This run uses the IHP SG13G2 PDK with a modified .lib file. The gates' delay, capacitance and power values were changed, so the results differ from those of the original IHP SG13G2. The other PDK files (.lef, .gds, wire RC) are unchanged.

--- config.mk ---
export PLATFORM = ihp-sg13g2
export DESIGN_NAME = scie_issue_sequencer
export DESIGN_NICKNAME = d
export VERILOG_FILES = /design/src/rtl/scie_pkg.sv /design/src/rtl/scie_issue_sequencer.sv
export SDC_FILE = /design/constraint.sdc
export NUM_CORES = 1
export LEC_CHECK = 0
export BUFFER_PORTS_ARGS = -buffer_cell sg13g2_buf_2
export CORE_MARGIN = 22
export CORE_UTILIZATION = 48
export DETAILED_ROUTE_END_ITERATION = 10
export LIB_FILES = /design/modified/sg13g2_stdcell_typ_1p20V_25C.lib
export PLACE_DENSITY = 0.8
export SLEW_MARGIN = 20
export SYNTH_ARGS = -nofsm -noshare
export SYNTH_HDL_FRONTEND = slang
export SYNTH_SLANG_ARGS = --single-unit
export TNS_END_PERCENT = 10
--- constraint.sdc ---
create_clock -name clock -period 1.7 [get_ports clock]
set_clock_uncertainty 0.15 [all_clocks]
set_input_delay 0.34 -clock clock [delete_from_list [all_inputs] [get_ports clock]]
set_output_delay 0.34 -clock clock [all_outputs]
set_load 0.01 [all_outputs]
--- src/rtl/scie_pkg.sv ---
// scie_pkg: opcodes, command/state encodings and complex operand type for the SCIE issue sequencer.
package scie_pkg;
    localparam logic [31:0] INSN_LOAD = 32'h0000_000B;
    localparam logic [31:0] INSN_PUSH = 32'h0000_002B;
    localparam logic [31:0] INSN_READ = 32'h0000_005B;
    localparam int CPLX_W = 16;
    typedef enum logic {
        OP_LOAD   = 1'b0,
        OP_SAMPLE = 1'b1
    } cmd_op_e;
    typedef enum logic [2:0] {
        S_IDLE = 3'd0,
        S_COEF = 3'd1,
        S_PUSH = 3'd2,
        S_GAP  = 3'd3,
        S_READ = 3'd4,
        S_WAIT = 3'd5,
        S_OUT  = 3'd6
    } state_e;
    typedef struct packed {
        logic signed [CPLX_W-1:0] re;
        logic signed [CPLX_W-1:0] im;
    } cplx_t;
endpackage

--- src/rtl/scie_issue_sequencer.sv ---
// scie_issue_sequencer: issues load/push/read SCIE instructions for queued commands and returns the complex result.
module scie_issue_sequencer
    import scie_pkg::*;
#(
    parameter int W      = 16,
    parameter int NTAPS  = 5,
    parameter int GAP    = 1,
    parameter int RD_LAT = 1
) (
    input  logic                clock,
    input  logic                reset,
    input  logic                cmd_valid,
    output logic                cmd_ready,
    input  logic                cmd_op,
    input  logic signed [W-1:0] cmd_real,
    input  logic signed [W-1:0] cmd_imag,
    input  logic [31:0]         cmd_idx,
    output logic                scie_valid,
    output logic [31:0]         scie_insn,
    output logic signed [W-1:0] scie_rs1_real,
    output logic signed [W-1:0] scie_rs1_imag,
    output logic [31:0]         scie_rs2,
    input  logic signed [W-1:0] scie_rd_real,
    input  logic signed [W-1:0] scie_rd_imag,
    output logic                res_valid,
    input  logic                res_ready,
    output logic signed [W-1:0] res_real,
    output logic signed [W-1:0] res_imag,
    output logic                err,
    output logic                busy
);
    localparam int CMAX  = (GAP > RD_LAT) ? GAP : RD_LAT;
    localparam int CNT_W = $clog2(CMAX + 1);

    logic [2:0]         state;
    logic [CNT_W-1:0]   cnt;
    logic signed [W-1:0] op_re, op_im;
    logic [31:0]        op_idx;
    logic               st_coef, st_push, st_read;

    assign st_coef    = state == S_COEF;
    assign st_push    = state == S_PUSH;
    assign st_read    = state == S_READ;
    assign cmd_ready  = state == S_IDLE;
    assign busy       = state != S_IDLE;
    assign res_valid  = state == S_OUT;
    assign scie_valid = st_coef || st_push || st_read;
    assign scie_insn  = st_coef ? INSN_LOAD : st_push ? INSN_PUSH : st_read ? INSN_READ : 32'd0;
    assign scie_rs1_real = (st_coef || st_push) ? op_re : '0;
    assign scie_rs1_imag = (st_coef || st_push) ? op_im : '0;
    assign scie_rs2   = st_coef ? op_idx : 32'd0;

    always_ff @(posedge clock or negedge reset) begin
        if (!reset) begin
            state    <= S_IDLE;
            cnt      <= '0;
            op_re    <= '0;
            op_im    <= '0;
            op_idx   <= '0;
            res_real <= '0;
            res_imag <= '0;
            err      <= 1'b0;
        end else begin
            case (state)
                S_IDLE: if (cmd_valid) begin
                    op_re  <= cmd_real;
                    op_im  <= cmd_imag;
                    op_idx <= cmd_idx;
                    if (cmd_op == OP_SAMPLE) state <= S_PUSH;
                    else if (cmd_idx < 32'(NTAPS)) state <= S_COEF;
                    else err <= 1'b1;
                end
                S_COEF: state <= S_IDLE;
                S_PUSH: begin
                    state <= (GAP == 0) ? S_READ : S_GAP;
                    cnt   <= CNT_W'((GAP > 0) ? GAP - 1 : 0);
                end
                S_GAP: if (cnt == '0) state <= S_READ; else cnt <= cnt - 1'b1;
                S_READ: begin
                    state <= S_WAIT;
                    cnt   <= CNT_W'(RD_LAT - 1);
                end
                // the final WAIT cycle is the one in which the unit's read data is valid
                S_WAIT: if (cnt == '0) begin
                    state    <= S_OUT;
                    res_real <= scie_rd_real;
                    res_imag <= scie_rd_imag;
                end else cnt <= cnt - 1'b1;
                S_OUT: if (res_ready) state <= S_IDLE;
                default: state <= S_IDLE;
            endcase
        end
    end
endmodule
--- ihp-sg13g2_excerpts/config.mk ---
# Excerpt of ihp-sg13g2/config.mk
# The design's config.mk overrides what is set with ?=.
export DONT_USE_CELLS += \
sg13g2_lgcp_1 \
sg13g2_sighold \
sg13g2_slgcp_1 \
sg13g2_dfrbp_2
export MIN_ROUTING_LAYER    ?= Metal2
export MAX_ROUTING_LAYER    ?= Metal5
--- ihp-sg13g2_excerpts/tech.lef ---
# Excerpt of ihp-sg13g2/lef/sg13g2_tech.lef
LAYER Metal2
  TYPE ROUTING ;
  DIRECTION VERTICAL ;
  PITCH 0.48 ;
  WIDTH 0.20 ;
END Metal2
LAYER Metal3
  TYPE ROUTING ;
  DIRECTION HORIZONTAL ;
  PITCH 0.42 ;
  WIDTH 0.20 ;
END Metal3
LAYER Metal4
  TYPE ROUTING ;
  DIRECTION VERTICAL ;
  PITCH 0.48 ;
  WIDTH 0.20 ;
END Metal4
LAYER Metal5
  TYPE ROUTING ;
  DIRECTION HORIZONTAL ;
  PITCH 0.42 ;
  WIDTH 0.20 ;
END Metal5
# Excerpt of ihp-sg13g2/lef/sg13g2_stdcell.lef
SITE CoreSite
  CLASS CORE ;
  SIZE 0.48 BY 3.78 ;
END CoreSite
--- ihp-sg13g2_excerpts/setRC.tcl ---
# Excerpt of ihp-sg13g2/setRC.tcl
# Resistance in kohm and capacitance in pF, per um of wire. Final timing uses extracted values instead.
set_layer_rc -layer Metal2 -resistance 2.53519E-03 -capacitance 1.69121E-04
set_layer_rc -layer Metal3 -resistance 1.54329E-03 -capacitance 1.82832E-04
set_layer_rc -layer Metal4 -resistance 6.31424E-04 -capacitance 1.66454E-04
set_layer_rc -layer Metal5 -resistance 6.84051E-04 -capacitance 8.57431E-05
set_wire_rc -signal -resistance 2.07259E-03 -capacitance 1.73072E-04
set_wire_rc -clock -resistance 2.48603E-03 -capacitance 1.44812E-04
--- ihp-sg13g2_excerpts/modified/cells.lib ---
/* modified .lib: these are not the original PDK's values */
/* An excerpt, not the whole library; the values are the modified ones that the flow read. It holds,
   for a selection of cell families, the type with the most total area after synthesis (run 1). It
   also covers part of the worst setup path after layout (run 1). Delay tables are given for some
   arcs of that path, cut to the rows and columns near its slews and loads. Further tables are
   examples, with their first few index points only. Everything else is left out. */
/* /design/modified/sg13g2_stdcell_typ_1p20V_25C.lib (modified) */
library (sg13g2_stdcell_typ_1p20V_25C) {
  delay_model : table_lookup;
  capacitive_load_unit (1,pf);
  leakage_power_unit : "1pW";
  time_unit : "1ns";
  voltage_unit : "1V";
  nom_voltage : 1.2;
  power_lut_template (POWER_7x7ds1) {
    variable_1 : input_transition_time;
    variable_2 : total_output_net_capacitance;
  }
  lu_table_template (TIMING_DELAY_7x7ds1) {
    variable_1 : input_net_transition;
    variable_2 : total_output_net_capacitance;
  }
  power_lut_template (passive_POWER_7x1ds1) {
    variable_1 : input_transition_time;
  }
  cell (sg13g2_a21oi_1) {
    area : 9.072;
    cell_leakage_power : 168.281;
    pin (Y) {
      direction : "output";
      function : "!((A1*A2)+B1)";
      timing () {
        related_pin : "A1";
        timing_sense : negative_unate;
        timing_type : combinational;
        cell_rise (TIMING_DELAY_7x7ds1) {
          index_1 ("0.0186, 0.0966");
          index_2 ("0.001, 0.0234, 0.039");
          values ( \
            "0.0440956, 0.167981, 0.252612", \
            "0.0682889, 0.198492, 0.283522" \
          );
        }
      }
    }
    pin (A1) {
      direction : "input";
      capacitance : 0.00265225;
    }
    pin (A2) {
      direction : "input";
      capacitance : 0.00268355;
    }
    pin (B1) {
      direction : "input";
      capacitance : 0.0025329;
    }
  }
  cell (sg13g2_and2_1) {
    area : 9.072;
    cell_leakage_power : 184.397;
    pin (X) {
      direction : "output";
      function : "(A*B)";
      internal_power () {
        related_pin : "B";
        rise_power (POWER_7x7ds1) {
          index_1 ("0.0186, 0.0966");
          index_2 ("0.001, 0.0234, 0.039");
          values ( \
            "0.00476777, 0.00501333, 0.00501476", \
            "0.00461735, 0.00483717, 0.00489595" \
          );
        }
      }
    }
    pin (A) {
      direction : "input";
      capacitance : 0.00251713;
    }
    pin (B) {
      direction : "input";
      capacitance : 0.00251076;
    }
  }
  cell (sg13g2_and2_2) {
    area : 10.8864;
    pin (X) {
      direction : "output";
      function : "(A*B)";
      timing () {
        related_pin : "A";
        timing_sense : positive_unate;
        timing_type : combinational;
        cell_fall (TIMING_DELAY_7x7ds1) {
          index_1 ("0.0186, 0.0966");
          index_2 ("0.001, 0.0468");
          values ( \
            "0.072509, 0.139148", \
            "0.112187, 0.179923" \
          );
        }
      }
    }
    pin (A) {
      direction : "input";
      capacitance : 0.00251325;
    }
    pin (B) {
      direction : "input";
      capacitance : 0.00252769;
    }
  }
  cell (sg13g2_buf_2) {
    area : 9.072;
    pin (X) {
      direction : "output";
      function : "A";
      timing () {
        related_pin : "A";
        timing_sense : positive_unate;
        timing_type : combinational;
        cell_fall (TIMING_DELAY_7x7ds1) {
          index_1 ("0.0186, 0.0966");
          index_2 ("0.001, 0.0468");
          values ( \
            "0.0799725, 0.160564", \
            "0.127501, 0.209795" \
          );
        }
      }
    }
    pin (A) {
      direction : "input";
      capacitance : 0.00230495;
    }
  }
  cell (sg13g2_buf_8) {
    area : 23.5872;
    cell_leakage_power : 741.178;
    pin (X) {
      direction : "output";
      function : "A";
    }
    pin (A) {
      direction : "input";
      capacitance : 0.00753789;
    }
  }
  cell (sg13g2_dfrbpq_1) {
    area : 48.9888;
    cell_leakage_power : 592.199;
    pin (Q) {
      direction : "output";
      function : "IQ";
      timing () {
        related_pin : "CLK";
        timing_sense : non_unate;
        timing_type : rising_edge;
        cell_fall (TIMING_DELAY_7x7ds1) {
          index_1 ("0.0186, 0.0966");
          index_2 ("0.001, 0.0234, 0.039");
          values ( \
            "0.240685, 0.326224, 0.38022", \
            "0.299355, 0.385091, 0.439301" \
          );
        }
      }
    }
    pin (CLK) {
      direction : "input";
      capacitance : 0.0026035;
      internal_power () {
        rise_power (passive_POWER_7x1ds1) {
          index_1 ("0.0186, 0.0966, 0.174");
          values ( \
            "0.00916884, 0.00884821, 0.00887013" \
          );
        }
      }
    }
    pin (D) {
      direction : "input";
      capacitance : 0.00133444;
    }
    pin (RESET_B) {
      direction : "input";
      capacitance : 0.00478146;
    }
    ff (IQ,IQN) {
      clear : "RESET_B'";
      clocked_on : "CLK";
      next_state : "D";
    }
  }
  cell (sg13g2_inv_1) {
    area : 5.4432;
    cell_leakage_power : 80.6441;
    pin (Y) {
      direction : "output";
      function : "!(A)";
      timing () {
        related_pin : "A";
        timing_sense : negative_unate;
        timing_type : combinational;
        cell_rise (TIMING_DELAY_7x7ds1) {
          index_1 ("0.0186, 0.0966, 0.174");
          index_2 ("0.001, 0.0234, 0.039");
          values ( \
            "0.0230325, 0.0950845, 0.143513", \
            "0.0446134, 0.142664, 0.193023", \
            "0.0553944, 0.180354, 0.236585" \
          );
        }
      }
    }
    pin (A) {
      direction : "input";
      capacitance : 0.00275275;
    }
  }
  cell (sg13g2_mux2_1) {
    area : 18.144;
    cell_leakage_power : 182.291;
    pin (X) {
      direction : "output";
      function : "(!S*A0)+(S*A1)";
      timing () {
        related_pin : "A0";
        timing_sense : positive_unate;
        timing_type : combinational;
        cell_rise (TIMING_DELAY_7x7ds1) {
          index_1 ("0.0186, 0.0966");
          index_2 ("0.001, 0.0234");
          values ( \
            "0.0723191, 0.136964", \
            "0.104828, 0.169777" \
          );
        }
      }
      internal_power () {
        related_pin : "S";
        rise_power (POWER_7x7ds1) {
          index_1 ("0.0186, 0.0966");
          index_2 ("0.001, 0.0234");
          values ( \
            "0.00762449, 0.00794419", \
            "0.00754776, 0.00785125" \
          );
        }
      }
    }
    pin (A0) {
      direction : "input";
      capacitance : 0.00358691;
    }
    pin (A1) {
      direction : "input";
      capacitance : 0.00372115;
    }
    pin (S) {
      direction : "input";
      capacitance : 0.0065149;
    }
  }
  cell (sg13g2_nand2_1) {
    area : 7.2576;
    cell_leakage_power : 76.3709;
    pin (Y) {
      direction : "output";
      function : "!(A*B)";
      timing () {
        related_pin : "A";
        timing_sense : negative_unate;
        timing_type : combinational;
        cell_rise (TIMING_DELAY_7x7ds1) {
          index_1 ("0.0186, 0.0966");
          index_2 ("0.001, 0.0234");
          values ( \
            "0.0236267, 0.0903347", \
            "0.0454538, 0.134694" \
          );
        }
      }
    }
    pin (A) {
      direction : "input";
      capacitance : 0.00288593;
    }
    pin (B) {
      direction : "input";
      capacitance : 0.00297812;
    }
  }
  cell (sg13g2_nor2b_2) {
    area : 12.7008;
    pin (Y) {
      direction : "output";
      function : "!(A+!B_N)";
      timing () {
        related_pin : "B_N";
        timing_sense : positive_unate;
        timing_type : combinational;
        cell_fall (TIMING_DELAY_7x7ds1) {
          index_1 ("0.0186, 0.0966");
          index_2 ("0.001, 0.0468");
          values ( \
            "0.0651461, 0.120693", \
            "0.0993612, 0.155884" \
          );
        }
      }
    }
    pin (A) {
      direction : "input";
      capacitance : 0.00538807;
    }
    pin (B_N) {
      direction : "input";
      capacitance : 0.00254645;
    }
  }
  cell (sg13g2_nor4_1) {
    area : 10.8864;
    cell_leakage_power : 112.731;
    pin (Y) {
      direction : "output";
      function : "!(A+B+C+D)";
    }
    pin (A) {
      direction : "input";
      capacitance : 0.00283741;
    }
    pin (B) {
      direction : "input";
      capacitance : 0.00285285;
    }
    pin (C) {
      direction : "input";
      capacitance : 0.00282371;
    }
    pin (D) {
      direction : "input";
      capacitance : 0.00269096;
    }
  }
  cell (sg13g2_o21ai_1) {
    area : 9.072;
    cell_leakage_power : 162.099;
    pin (Y) {
      direction : "output";
      function : "!((A1+A2)*B1)";
      timing () {
        related_pin : "A1";
        timing_sense : negative_unate;
        timing_type : combinational;
        cell_rise (TIMING_DELAY_7x7ds1) {
          index_1 ("0.0186, 0.0966");
          index_2 ("0.001, 0.0234");
          values ( \
            "0.0568153, 0.190083", \
            "0.0810461, 0.217627" \
          );
        }
      }
    }
    pin (A1) {
      direction : "input";
      capacitance : 0.0043493;
    }
    pin (A2) {
      direction : "input";
      capacitance : 0.00430937;
    }
    pin (B1) {
      direction : "input";
      capacitance : 0.00414042;
    }
  }
  cell (sg13g2_or2_1) {
    area : 9.072;
    cell_leakage_power : 78.1286;
    pin (X) {
      direction : "output";
      function : "(A+B)";
    }
    pin (A) {
      direction : "input";
      capacitance : 0.00212313;
    }
    pin (B) {
      direction : "input";
      capacitance : 0.00197552;
    }
  }
  cell (sg13g2_or2_2) {
    area : 10.8864;
    pin (X) {
      direction : "output";
      function : "(A+B)";
      timing () {
        related_pin : "B";
        timing_sense : positive_unate;
        timing_type : combinational;
        cell_fall (TIMING_DELAY_7x7ds1) {
          index_1 ("0.0186, 0.0966");
          index_2 ("0.001, 0.0468, 0.078, 0.1296");
          values ( \
            "0.113085, 0.190855, 0.22801, 0.286615", \
            "0.147073, 0.225086, 0.262548, 0.321085" \
          );
        }
      }
    }
    pin (A) {
      direction : "input";
      capacitance : 0.00211224;
    }
    pin (B) {
      direction : "input";
      capacitance : 0.00196392;
    }
  }
  cell (sg13g2_tielo) {
    area : 7.2576;
    cell_leakage_power : 59.5834;
    pin (L_LO) {
      direction : "output";
      function : "0";
    }
  }
}
The following results are with the modified .lib, not the original.
# Yosys cells after proc, flatten, opt, wreduce, memory -nomap -nowiden
# Cells that the tools add are included.
[totals]
in_bits = 101
register_bits = 101
word_cells = 50
[classes]
n_mux = 15
magnitude_cmp = 1
n_reduce_logical = 11
n_addsub = 1
n_bitwise = 3
n_eq_ne = 11
[ops]
columns = ["op", "n"]
rows = [
  ["32-bit by 3-bit < comparator with 1-bit output (second input constant)", 1],
  ["16-bit two-way mux", 2],
  ["32-bit two-way mux", 1],
  ["7-bit two-way mux", 3],
  ["3-bit two-way mux", 6],
  ["3-bit one-hot mux with 6 select lines", 1],
  ["3-bit == test (second input constant)", 3],
  ["3-bit by 2-bit == test with 1-bit output (second input constant)", 2],
  ["2-bit != test (second input constant)", 3],
  ["5-bit AND reduction", 1],
  ["2-bit AND reduction", 2],
  ["4-bit AND reduction", 1],
  ["2-bit OR reduction", 2],
  ["3-bit by 1-bit == test with 1-bit output (second input constant)", 1],
  ["3-bit logical NOT", 1],
  ["3-bit by 1-bit != test with 1-bit output (second input constant)", 1],
  ["1-bit NOT", 3],
  ["3-bit nonzero test", 1],
  ["1-bit logical OR", 2],
  ["2-bit by 1-bit != test with 1-bit output (second input constant)", 1],
  ["1-bit one-hot mux with 2 select lines", 1],
  ["2-bit nonzero test", 1],
  ["1-bit two-way mux", 1],
  ["1-bit subtractor (second input constant)", 1],
]

# Logic depth before layout (Yosys ltp)
# Gate-level depths: netlist (run 1).
[logic_depth]
word_depth = 5
ltp_mapped = 8

# Least setup slack after synthesis (run 1)
# Ideal clock, no wire load.
[synth_timing]
kind = "register -> output"
from = "reg state[0]"
to = "out scie_insn[0]"
arrival_time_ps = 1107
path_slack_ps = 103
n_path_buf = 4
path_stages_with_launch = 9
path_cell_list = "dfrbpq_1 buf_8 nor2b_1 and2_1 buf_2 or2_1 buf_8 or2_1 buf_1"
[synth_between]
elab_chain_len = 4
[synth_rtl]
columns = ["element", "line", "source"]
rows = [
  ["start: declaration", "scie_issue_sequencer.sv:35", "logic [2:0] state;"],
  ["start signal: assignment", "scie_issue_sequencer.sv:75", "state <= (GAP == 0) ? S_READ : S_GAP;"],
  ["3-bit == test", "scie_issue_sequencer.sv:43", "assign st_read = state == S_READ;"],
  ["7-bit two-way mux (2 in series)", "scie_issue_sequencer.sv:48", "assign scie_insn = st_coef ? INSN_LOAD : st_push ? INSN_PUSH : st_read ? INSN_READ : 32'd0;"],
  ["7-bit two-way mux (*)", "scie_issue_sequencer.sv:48", ""],
  ["end: declaration", "scie_issue_sequencer.sv:19", "output logic [31:0] scie_insn,"],
]
# Mark *: on every way between the ends. The rest lies on a longest branch, timed or not.

# Worst setup path after layout (run 1)
[layout_timing]
from = "reg state[0]"
to = "out scie_insn[3]"
# Same word-level chain as after synthesis.

# The excerpt's cells in the synthesized netlist (run 1)
[synth_cell_usage]
columns = ["cell_type", "n", "total_area_um2"]
rows = [
  ["dfrbpq_1", 100, 4898.9],
  ["mux2_1", 96, 1741.8],
  ["and2_1", 65, 589.7],
  ["buf_8", 12, 283.0],
  ["nor4_1", 6, 65.3],
  ["o21ai_1", 4, 36.3],
  ["or2_1", 4, 36.3],
  ["inv_1", 6, 32.7],
  ["a21oi_1", 3, 27.2],
  ["buf_2", 3, 27.2],
  ["nand2_1", 3, 21.8],
  ["tielo", 1, 7.3],
  ["types not in the excerpt (12)", 51, 430.0],
  ["all cells", 354, 8197.4],
]

# Slew, load and delay along the final worst setup path (run 1)
# Extracted parasitics: loads include the wires, and delays are computed at the effective capacitance, not at the whole load.
[layout_launch]
kind = "register -> output"
launch_clk_at_ns = 0.4252
[layout_arcs]
columns = ["cell_type", "arc", "edges", "wire_delay_in_ns", "input_slew_ns", "load_cap_pF", "cell_delay_ns", "out_arrival_ns"]
rows = [
  ["dfrbpq_1", "CLK->Q", "rise->fall", 0.0000, 0.0498, 0.0072, 0.2878, 0.7130],
  ["nor2b_2", "B_N->Y", "fall->fall", 0.0000, 0.0487, 0.0056, 0.0840, 0.7970],
  ["and2_2", "A->X", "fall->fall", 0.0000, 0.0252, 0.0142, 0.0950, 0.8921],
  ["or2_2", "B->X", "fall->fall", 0.0000, 0.0380, 0.0494, 0.2020, 1.0941],
  ["buf_8", "A->X", "fall->fall", 0.0004, 0.0980, 0.0355, 0.1478, 1.2423],
  ["or2_1", "B->X", "fall->fall", 0.0005, 0.0399, 0.0176, 0.1412, 1.3841],
  ["buf_2", "A->X", "fall->fall", 0.0002, 0.0699, 0.0196, 0.1442, 1.5285],
]
[layout_capture]
arrival_time_ns = 1.5290
required_time_ns = 1.2100
path_slack_ns = -0.3190

The following results are with the modified .lib, not the original.
==> metrics, run 1 <==
Root Buffer=buf_4; Total Power=~9.5 mW; CTS sink cnt=100; clock-pin transition on the worst setup and hold timing paths=50 ps; vias in the first global route=~4,300; CTS HTree Levels=4; post-synthesis sequential area ratio=0.598; Startpoint Class=flop; Die Area=~31,000 um2; initial antenna violation count=0; status=finished, violations left; Vias=just under 4,000; reg2reg setup slack=-10 ps; count of input and output buffers=roughly 210; endpoint type of the worst setup path=output pin; I/O Pins=approximately 230; initial drt markers=around 190; failing checks=fanout limit, setup timing; CTS tree=done; drt drc=0; row count=34; vias per inst=5.44; first-pass GRT wire length=34.4 mm; maximum VDD drop=~10 mV; Slew headroom=0.888; Final Max Slew Viols=0; share of layout cells above drive strength 1=0.379; max-fanout violation count=1; Tmin final=between 2000 and 2500 ps; syn_area_per_cell=about 23 um2; Metal3 usage=0.155; Metal4 WL=950 um; worst endpoint required time=1210 ps; Total GRT Usage=0.103; diode count=0; largest net degree at the start of global routing=17; hold path depth=4; most common cell after layout, fill and taps aside=buf_2; DIE HEIGHT=175 um; Detail Route Antenna Nets=0; TritonCTS buffer count=17; RSZ-0062 raised after global routing=true; Metal3 wire len=10.1 mm; area grow syn2layout=57.1%; Routed WL=24.2 mm; critical path class=flop to output pin; commonest cells after routing, fill and taps aside=buf_2 (206), dfrbpq_1 (98), dlygate4sd3_1 (97), mux2_1 (96), and2_1 (60); critical path arrival=between 1500 and 2000 ps; hpwl dp=around 16 mm; routability cong.=around 0.63; synthesis-stage register bit count=100; length of routed wiring on Metal2=around 13 mm; GR Layer Usage Metal4=0.00609; core area=16,800 um2; count of cell types in the netlist=24; Final period util=1.19; crit-path max FO=8; Final WS setup=-319 ps; nets@finish=about 810; grt total ovfl=0; Initial DRT Pass Iterations=4; GR Util Metal2=0.262; Horiz. Die Dim=~170 um; Max Cap Violations=0; Fin. Hold Viols=0; cells after synthesis=about 350; GR peak layer=Metal2; leakage=roughly 420 nW; Final Hold Slack=41.8 ps; pwr/cell area=approximately 740 nW/um2; routed len/inst=about 33 um; hold crit path type=input pin to flop; worst-case reg-to-reg path depth=9; worst skew pair latency=roughly 430 ps; Slew @ Worst Pin=around 280 ps; Synth Cell Area=approximately 8000 um2; maximum clock insertion buffer count=2; Setup violations, final=80; Well Taps=0; initial core utilization=0.489; fmax=a little under 500 MHz; Yosys Warn Count=1
==> metal layers <==
layer	share of wire	up-vias
Metal4	0.039	0
Metal1	-	1954
Metal2	0.54	1860
Metal3	0.42	121
Metal5	0	-
==> worst max-delay path: stages, from the launching register on <==
cell and delay, ps:
dfrbpq_1 290, nor2b_2 80, and2_2 100, or2_2 200
buf_8 150, or2_1 140, buf_2 140
==> path summary, 6_finish.rpt <==
path,end,startpoint
setup / recovery,scie_insn[3],state[0]
hold / removal,state[2],res_ready
setup reg to reg,op_re[8],state[0]
hold reg to reg,err,err
max in group asynchronous,res_imag[2],reset
min in group asynchronous,op_idx[29],reset
==> cells in the mapped netlist <==
library cell | count | area [um2]
or2_1 | 4 | 36.3
buf_8 | 12 | 283
and2_1 | 65 | 590
nor4_1 | 6 | 65.3
buf_1 | 33 | 240
buf_2 | 3 | 27.2
mux2_1 | 96 | 1740
buf_4 | 3 | 43.5
and3_1 | 1 | 12.7
nand2_1 | 3 | 21.8
a22oi_1 | 1 | 10.8
nor3_2 | 1 | 16.3
nand4_1 | 1 | 10.9
a21oi_1 | 3 | 27.2
tielo | 1 | 7.26
inv_1 | 6 | 32.7
o21ai_1 | 4 | 36.3
a21o_1 | 1 | 12.7
nand2b_1 | 1 | 9.07
nor2_1 | 4 | 29.0
nor3_1 | 3 | 27.2
nor2b_1 | 1 | 9.07
nand3_1 | 1 | 9.07
dfrbpq_1 | 100 | 4900
==> sequential cells by signal, indices dropped and copies added, names as in the netlist <==
name,cells
op_im,16
res_imag,16
res_real,16
op_idx,32
err,1
state,3
op_re,16
==> logic make-up (layout without fill, tap and decap cells) <==
family | after synthesis | after routing | synth area share
AO/OA/AOI/OAI | 9 | 9 | 0.0106
buffers and inverters | 57 | 401 | 0.0764
flip-flops | 100 | 100 | 0.598
multiplexers | 96 | 96 | 0.212
other | 1 | 26 | 0.000885
AND/OR/NAND/NOR | 91 | 91 | 0.102
==> cell type report <==
cell class                 count  area, um2
sequential                   100       4900
timing repair buffer         366       4600
fill                         586       3900
multi-input combinational    196       2690
clock buffer                  17        392
tie                           26        189
clock inverter                12       65.3
inverter                       6       34.5
==> report_power, final <==
group          switching [mW]  total (mW)  internal, mW
combinational            1.52        3.72          2.20
sequential              0.457        4.42          3.97
clock                   0.560        1.34         0.778
==> metrics by stage <==
stage	setup WS (ps)	util	instance area, um2	setup TNS [ps]	std cells
global route	-429	0.767	12900	-27300	723
finish	-319	0.767	12900	-16500	723
CTS	-329	0.746	12500	-18130	717
detailed placement	1.07	0.613	10300	0	588
global placement	69.3	0.613	10300	0	588
floorplan	103	-	8380	0	379
==> what timing repair did <==
| action | CTS | global route |
|---|---|---|
| endpoints found under the hold margin | 96 | 1 |
| gates cloned | 0 | 0 |
| hold buffers | 96 | 1 |
| setup buffers | 4 | 5 |
| resized for setup | 25 | 35 |
| setup endpoints to repair | 73 | 125 |
| pin swaps | 3 | 4 |
Power figures use the tool's default switching activity.
==> run 2, diff against run 1 <==
- MAX_ROUTING_LAYER: not set -> Metal4
The following results are with the modified .lib, not the original.
==> metrics, run 2 (same netlist as run 1, synthesis figures left out) <==
worst endpoint required time=1210 ps (about the same); Final WS setup=-322 ps (was -319 ps); RSZ-0062 raised after global routing=true (unchanged); Fin. Hold Viols=0 (unchanged); placed insts=588 (unchanged); CTS HTree Levels=4 (unchanged); failing checks=fanout limit, setup timing (unchanged); vias in the first global route=4,321 (was 4,287); Finished Cell Area=12,900 um2 (unchanged); drt drc=0 (unchanged); maximum VDD drop=9.84 mV (was 9.89 mV); Top reg by flops=op_idx (unchanged); pwr/cell area=737 nW/um2 (about the same); Startpoint Class=flop (unchanged); Internal Power=6.95 mW (about the same); worst skew pair latency=430 ps (about the same); Max Cap Violations=0 (unchanged); CP top delay family=simple AND/OR/NAND/NOR gates (unchanged); Slowest-stage cell, CP=dfrbpq_2 (was dfrbpq_1); diode count=0 (unchanged); I/O Pins=234 (unchanged); buffers and inverters on the worst path=3 (was 2); Seq pwr share=0.466 (about the same); count of input and output buffers=207 (unchanged); Setup violations, final=82 (was 80); clock-pin transition on the worst setup and hold timing paths=50 ps (about the same); area of the multi-input gates=2690 um2 (unchanged); Detail Route Antenna Nets=0 (unchanged); critical path arrival=1530 ps (about the same); fill count=586 (unchanged); initial drt markers=199 (was 193); Vias=3,935 (unchanged); most common cell after layout, fill and taps aside=buf_2 (unchanged); Total GRT Usage=0.142 (was 0.103); TritonCTS buffer count=17 (unchanged); hpwl dp=16.4 mm (unchanged); area grow syn2layout=57.1% (unchanged); routed len/inst=33.5 um (about the same); DIE HEIGHT=175 um (unchanged); core area=16,800 um2 (unchanged); leakage=418 nW (unchanged); critical path class=flop to output pin (unchanged); max-fanout violation count=1 (unchanged); Routed WL=24.2 mm (about the same); Final Core Density=0.767 (unchanged); nets@finish=814 (unchanged); clock share of power=0.141 (about the same); fmax=494 MHz (was 495 MHz); Horiz. Die Dim=175 um (unchanged); CTS sink cnt=100 (unchanged); Initial DRT Pass Iterations=4 (unchanged); initial antenna violation count=0 (unchanged); crit-path max FO=8 (unchanged); worst-path cell chain=inv_2 -> and2_2 -> or2_2 -> buf_8 -> or2_1 -> buf_2 (was nor2b_2 -> and2_2 -> or2_2 -> buf_8 -> or2_1 -> buf_2); hold crit path type=input pin to flop (unchanged); initial core utilization=0.489 (unchanged); endpoint type of the worst setup path=output pin (unchanged); crit-path max cell delay=310 ps (was 290 ps); Sw Share=0.267 (about the same); largest net degree at the start of global routing=17 (unchanged); register area=4900 um2 (unchanged); CTS tree=done (unchanged); share of layout cells above drive strength 1=0.379 (unchanged); Well Taps=0 (unchanged); Die Area=30,500 um2 (unchanged); maximum clock insertion buffer count=2 (unchanged); max reg flops=32 (unchanged); grt total ovfl=0 (unchanged); commonest cells after routing, fill and taps aside=buf_2 (206), dfrbpq_1 (98), dlygate4sd3_1 (97), mux2_1 (96), and2_1 (60) (unchanged); Final period util=1.19 (about the same); vias per inst=5.44 (unchanged); Final Max Slew Viols=0 (unchanged); row count=34 (unchanged); NetSw=2.54 mW (was 2.53 mW); Total Power=9.49 mW (was 9.48 mW); Slew headroom=0.886 (was 0.888); status=finished, violations left (unchanged); first-pass GRT wire length=34.5 mm (was 34.4 mm); Slew @ Worst Pin=286 ps (was 282 ps); Post-DP Area=10,300 um2 (unchanged); dpl ws=1.07 ps (unchanged); Root Buffer=buf_4 (unchanged); non-filler instance count after layout=723 (unchanged); routability cong.=0.787 (was 0.626); Tmin final=2020 ps (about the same); Comb power frac=0.393 (was 0.392)
[run 2: cell counts in the layout (fill, tap and decap cells not counted)]
No cell type changed its count.
[run 2: final timing paths]
kind / startpoint / end / slack (ps) / depth (start not counted)
worst max-delay path: state[1] / scie_insn[1] / -320 / 6
worst min-delay path: res_ready / state[2] / 40 / 4
worst max register to register: state[0] / op_re[8] / -20 / 9
worst min register to register: err / err / 270 / 2
max in group asynchronous: reset / res_imag[2] / 660 / 3
min in group asynchronous: reset / op_idx[29] / 230 / 2
[run 2: metrics by stage]
stage,setup TNS (ps),hold WS (ps)
after CTS,-18130,3.14
final,-16740,40.7
after floorplan,0,260
after detailed placement,0,251
after global placement,0,243
after global routing,-27350,21.4
[run 2: what timing repair did]
action / CTS / global route
gates cloned: 0 / 0
setup buffers: 4 / 5
hold endpoints to repair: 96 / 1
hold buffers: 96 / 1
setup endpoints to repair: 73 / 125
gates resized for setup: 25 / 35
pin swaps: 3 / 4
[run 2: layer usage]
metal | global-route usage | part of all wire | wire [um]
Metal2 | 0.262 | 0.55 | 13200
Metal3 | 0.155 | 0.42 | 10100
Metal4 | 0.00624 | 0.038 | 931
Metal5 | - | 0 | 0
[run 2: tightest hold or removal path, cell delays in order]
cell	delay, ps
buf_2	80
o21ai_1	50
a22oi_1	60
inv_1	40
[run 2: area by class of cell]
class,count,area share
Tie cell,26,0.0147
Timing Repair Buffer,366,0.357
Sequential cell,100,0.381
Multi-Input combinational cell,196,0.209
Inverter,6,0.00268
Clock buffer,17,0.0304
Clock inverter,12,0.00507
[run 2: power groups by stage]
| stage | clock, mW | sequential (mW) | combinational, mW |
|---|---|---|---|
| 2_1_floorplan | 0 | 4.37 | 1.71 |
| 3_3_place_gp | 0 | 4.40 | 2.90 |
| 6_report | 1.34 | 4.42 | 3.73 |
| 5_1_grt | 1.44 | 4.52 | 3.98 |
| 4_1_cts | 1.36 | 4.40 | 3.37 |
| 3_5_place_dp | 0 | 4.42 | 2.98 |
